## src/rtl/ir_bidir_counter.sv

```systemverilog
// Doorway people counter: two IR beams, synchronised and debounced,
// decoded by a direction FSM into a saturating occupancy count.
module ir_bidir_counter #(
  parameter int WIDTH           = 10,
  parameter int MAX_COUNT       = 1023,
  parameter int DEBOUNCE_CYCLES = 16,
  parameter int TIMEOUT_CYCLES  = 50000
) (
  input  logic             clk,
  input  logic             rst_n,
  input  logic             beam_a,
  input  logic             beam_b,
  input  logic             enable,
  input  logic             clr,
  output logic [WIDTH-1:0] count,
  output logic             full,
  output logic             empty,
  output logic             inc_pulse,
  output logic             dec_pulse,
  output logic             err_pulse
);

  localparam int DW = $clog2(DEBOUNCE_CYCLES + 1);
  localparam int TW = $clog2(TIMEOUT_CYCLES + 1);
  localparam logic [DW-1:0] DLIM = DW'(DEBOUNCE_CYCLES - 1);
  localparam logic [TW-1:0] TLIM = TW'(TIMEOUT_CYCLES - 1);
  localparam logic [WIDTH-1:0] MAXV = WIDTH'(MAX_COUNT);

  typedef enum logic [2:0] {
    S_IDLE, S_E1, S_E2, S_E3,
    S_X1, S_X2, S_X3, S_WAIT
  } state_t;

  logic [1:0]       r_s1, r_s2, r_f;
  logic [DW-1:0]    r_db [2];
  logic [TW-1:0]    r_to;
  state_t           r_state;
  logic [WIDTH-1:0] r_count;
  logic             r_inc, r_dec, r_err;

  state_t     w_nxt;
  logic [1:0] w_ab;
  logic       w_ferr, w_entry, w_exit, w_to;

  assign w_ab = {r_f[0], r_f[1]};
  assign w_to = (r_to == TLIM);

  // Bit 0 is beam A, bit 1 is beam B
  always_ff @(posedge clk or negedge rst_n) begin
    if (!rst_n) begin
      r_s1 <= '0;
      r_s2 <= '0;
      r_f  <= '0;
      for (int i = 0; i < 2; i++) r_db[i] <= '0;
    end else begin
      r_s1 <= {beam_b, beam_a};
      r_s2 <= r_s1;
      for (int i = 0; i < 2; i++) begin
        if (r_s2[i] != r_f[i]) begin
          if (r_db[i] == DLIM) begin
            r_f[i]  <= r_s2[i];
            r_db[i] <= '0;
          end else begin
            r_db[i] <= r_db[i] + DW'(1);
          end
        end else begin
          r_db[i] <= '0;
        end
      end
    end
  end

  always_comb begin
    w_nxt   = r_state;
    w_ferr  = 1'b0;
    w_entry = 1'b0;
    w_exit  = 1'b0;
    unique case (r_state)
      S_IDLE:
        case (w_ab)
          2'b10: w_nxt = S_E1;
          2'b01: w_nxt = S_X1;
          2'b11: begin w_nxt = S_WAIT; w_ferr = 1'b1; end
          default: ;
        endcase
      S_E1:
        case (w_ab)
          2'b11: w_nxt = S_E2;
          2'b00: w_nxt = S_IDLE;
          2'b01: begin w_nxt = S_WAIT; w_ferr = 1'b1; end
          default: ;
        endcase
      S_E2:
        case (w_ab)
          2'b01: w_nxt = S_E3;
          2'b10: w_nxt = S_E1;
          2'b00: begin w_nxt = S_WAIT; w_ferr = 1'b1; end
          default: ;
        endcase
      S_E3:
        case (w_ab)
          2'b00: begin w_nxt = S_IDLE; w_entry = 1'b1; end
          2'b11: w_nxt = S_E2;
          2'b10: begin w_nxt = S_WAIT; w_ferr = 1'b1; end
          default: ;
        endcase
      S_X1:
        case (w_ab)
          2'b11: w_nxt = S_X2;
          2'b00: w_nxt = S_IDLE;
          2'b10: begin w_nxt = S_WAIT; w_ferr = 1'b1; end
          default: ;
        endcase
      S_X2:
        case (w_ab)
          2'b10: w_nxt = S_X3;
          2'b01: w_nxt = S_X1;
          2'b00: begin w_nxt = S_WAIT; w_ferr = 1'b1; end
          default: ;
        endcase
      S_X3:
        case (w_ab)
          2'b00: begin w_nxt = S_IDLE; w_exit = 1'b1; end
          2'b11: w_nxt = S_X2;
          2'b01: begin w_nxt = S_WAIT; w_ferr = 1'b1; end
          default: ;
        endcase
      S_WAIT:
        if (w_ab == 2'b00) w_nxt = S_IDLE;
    endcase
    // A stalled traversal is abandoned
    if (w_nxt == r_state && w_to &&
        r_state != S_IDLE && r_state != S_WAIT) begin
      w_nxt  = S_WAIT;
      w_ferr = 1'b1;
    end
  end

  always_ff @(posedge clk or negedge rst_n) begin
    if (!rst_n) begin
      r_state <= S_IDLE;
      r_to    <= '0;
      r_count <= '0;
      r_inc   <= 1'b0;
      r_dec   <= 1'b0;
      r_err   <= 1'b0;
    end else begin
      r_state <= w_nxt;
      if (w_nxt != r_state || r_state == S_IDLE ||
          r_state == S_WAIT)
        r_to <= '0;
      else
        r_to <= r_to + TW'(1);
      r_inc <= 1'b0;
      r_dec <= 1'b0;
      r_err <= w_ferr;
      if (clr) begin
        r_count <= '0;
      end else if (enable && w_entry) begin
        if (r_count < MAXV) begin
          r_count <= r_count + WIDTH'(1);
          r_inc   <= 1'b1;
        end else begin
          r_err <= 1'b1;
        end
      end else if (enable && w_exit) begin
        if (r_count != '0) begin
          r_count <= r_count - WIDTH'(1);
          r_dec   <= 1'b1;
        end else begin
          r_err <= 1'b1;
        end
      end
    end
  end

  assign count     = r_count;
  assign full      = (r_count == MAXV);
  assign empty     = (r_count == '0);
  assign inc_pulse = r_inc;
  assign dec_pulse = r_dec;
  assign err_pulse = r_err;

endmodule

```

## config.mk

```make
export PLATFORM = asap7
export DESIGN_NAME = ir_bidir_counter
export DESIGN_NICKNAME = d
export VERILOG_FILES = /design/src/rtl/ir_bidir_counter.sv
export SDC_FILE = /design/constraint.sdc
export NUM_CORES = 1
export LEC_CHECK = 0
export BUFFER_PORTS_ARGS = -buffer_cell BUFx2_ASAP7_75t_R
export CAP_MARGIN = 20
export CORE_UTILIZATION = 40
export CORNER = WC
export DETAILED_ROUTE_END_ITERATION = 6
export SLEW_MARGIN = 0
export SYNTH_ARGS = -nofsm -noshare
export SYNTH_HDL_FRONTEND = slang
export SYNTH_SLANG_ARGS = --single-unit
```

## constraint.sdc

```tcl
# times in ps, capacitances in fF
create_clock -name clk -period 795 [get_ports clk]
set_clock_uncertainty 5 [all_clocks]
set_input_delay 119.25 -clock clk [delete_from_list [all_inputs] [get_ports clk]]
set_output_delay 119.25 -clock clk [all_outputs]
set_load 0.5 [all_outputs]
```

==> results.toml <==
[worst_setup_path]
cp_num_buf_inv = 4
cp-end-kind = "flop"
crit_required_ps = 853
crit_chain = "INVx1 -> OR5x1 -> INVx2 -> FAx1 -> INVx1 -> FAx1 -> INVx1 -> NOR2x1 -> AND5x1 -> AO21x1 -> AND3x1 -> AO21x1"
cp_max_fo = 13
path_class = "reg2reg"
reg2reg_depth = 12
cp.depth = 12
critPathArrivalTime_ps = 780
crit_slowest_cell = "DFFASRHQNx1"
slowest_delay_ps = 108
start_kind = "flop"
worst_path_dominant_cell_family = "simple AND/OR/NAND/NOR gates"
critical_path.most_common_cell = "INVx1"

[timing]
timing.fmax_ghz = 1.38
finalHoldViolCount = 0
maxSlewHeadroom_pct = 25.8
tightest_slew_ps = 237
setup_viol = 0
fin_tns_setup_ps = 0
rsz0062_at_grt = "no"
finalCriticalPeriod_ps = 723
slew_violations = 0
fin_ws_ps = 72.1
period_share_pct = 90.9

[floorplan]
io_pins = 21
die_h_um = 12.2
die_w_um = 12.2
num_rows = 37
core_region_area_um2 = 101
die_area_um2 = 149
initial_utilization_pct = 41.1

[place]
port_buffers = 20
dp.final_hpwl_um = 514
dpl_worst_slack_ps = 70.1
place_area_um2 = 46.8
gp_congestion = 0.544

[cts]
clk_path_buf_depth = 2
cts_setup_buffers = 0
cts_resized = 0
numCtsBuffers = 5
cts_tree = "built"
clock_latency_ps = 87
clock_sinks = 48
cts_htree_levels = 2
clk_pin_slew_ps = 70
cts_root_buf = "BUFx2"
cts-hold-fix-buffers = 0

[global_routing]
grt_max_degree = 36
grt_pass1_vias = 2649
track_usage_pct = 6.25
grt_pass1_wl_um = 1250
gr-total-overflow = 0

[yosys]
synth_cell_types = 34
syn_area_um2 = 41.7
yosysSeqAreaShare_pct = 43.6
async_flop_share_pct = 100
syn_inst = 299
synth_seq_cells = 48
syn_avg_cell_area_um2 = 0.139
ys.flop_type = "DFFASRHQNx1"
ys.warnings.count = 1

[final_layout]
finish.utilization_pct = 46.8
multiInputGateArea_um2 = 20.9
drive_above_1_share_pct = 23.4
nFillCells = 548
regArea_um2 = 18.2
antennaDiodeCount = 0
finalInstanceArea_um2 = 47.5
final_cell_mix = "DFFASRHQNx1 (48), TIEHIx1 (48), AND3x1 (35), INVx1 (33), BUFx2 (31)"
area_growth_pct = 13.8
nNetsFinal = 374

[detailed_routing]
routed_wl_um = 725
avgViaCountPerCell = 6.41
first_iter_violations = 95
antenna_left = 0
vias = 2828
drc = 0
routedWlPerCell_um = 1.64
dr.pass1.iters = 3

[status]
status = "finished clean"

[power]
power_density_nw_per_um2 = 1430
p_leak_nw = 534
total_power_uw = 67.9
ir_drop_mv = 0.616

[min_path]
hold_depth = 1
hold_class = "in2reg"

[job]
drv_cap = 0
[logic make-up after synthesis]
family / after synthesis / synth area share (%)
xor+xnor: 15 / 5.80
buf+inv: 47 / 6.12
simple gates: 129 / 28.7
compound gates: 57 / 14.7
other cells: 1 / 0.105
flops: 48 / 43.6
fa+ha+maj: 2 / 0.979
[where the power goes]
part	leakage [nW]	switching, mW	internal [mW]	total [mW]
registers	90.4	0.000743	0.0330	0.0338
logic	433	0.00373	0.00204	0.00620
clock network	10.8	0.0183	0.00959	0.0279
[layer usage]
metal	up-vias	routed length, µm	global-route usage [%]
M3	116	360	12.2
M4	11	53	1.74
M2	1596	298	15.0
M7	-	0	0
M6	0	0	0
M1	1105	-	-
M5	0	12	1.66
[synthesized netlist by cell type, types with 6 or more instances]
master / count / area share, %
NOR2x1: 12 / 2.5
AND3x1: 35 / 7.3
AND2x2: 15 / 3.1
BUFx2: 10 / 1.7
AND4x1: 7 / 1.7
OR3x1: 16 / 3.4
INVx1: 33 / 3.5
OA21x2: 6 / 1.5
AO21x1: 21 / 4.4
OAI21x1: 17 / 4.8
NAND2x1: 16 / 3.4
DFFASRHQNx1: 48 / 44
XOR2x2: 9 / 3.5
OR2x2: 9 / 1.9
[worst paths after layout]
| check | start | end | slack (ps) |
|---|---|---|---|
| max | r_state[2] | count[9] | 72 |
| min | beam_b | r_s1[1] | 13 |
| max reg2reg | r_state[2] | count[9] | 72 |
| min reg2reg | r_s1[0] | r_s2[0] | 61 |
| max in group asynchronous | rst_n | err_pulse | 562 |
| min in group asynchronous | rst_n | r_to[8] | 64 |
[sequential cells by signal, summed over array words and instances, names as in the netlist]
| name | flops |
|---|---|
| inc_pulse | 1 |
| r_s2 | 2 |
| err_pulse | 1 |
| count | 10 |
| r_state | 3 |
| r_f | 2 |
| r_db | 10 |
| dec_pulse | 1 |
| r_s1 | 2 |
| r_to | 16 |
[worst reg2reg max path: stages (launching register included)]
cell	delay (ps)
DFFASRHQNx1	108
INVx1	47
OR5x1	73
INVx2	55
FAx1	70
INVx1	47
FAx1	65
INVx1	43
NOR2x1	27
AND5x1	62
AO21x1	33
AND3x1	40
AO21x1	24
[layout make-up]
class                           instances  area share [%]
Tie cell                               48            4.42
Timing Repair Buffer                   26            3.99
Inverter                               34            3.16
Clock buffer                            6            1.14
Sequential cell                        48            38.3
Clock inverter                          2           0.369
Tap cell                               74            4.55
Multi-Input combinational cell        203            44.0
[metrics by stage]
step	hold slack (ps)	std cells
finish	13.1	441
detailed placement	63.4	433
global placement	62.7	433
CTS	7.75	441
floorplan	62.2	346
global route	1.03	441
No activity file was read; power rests on OpenSTA's default activity.
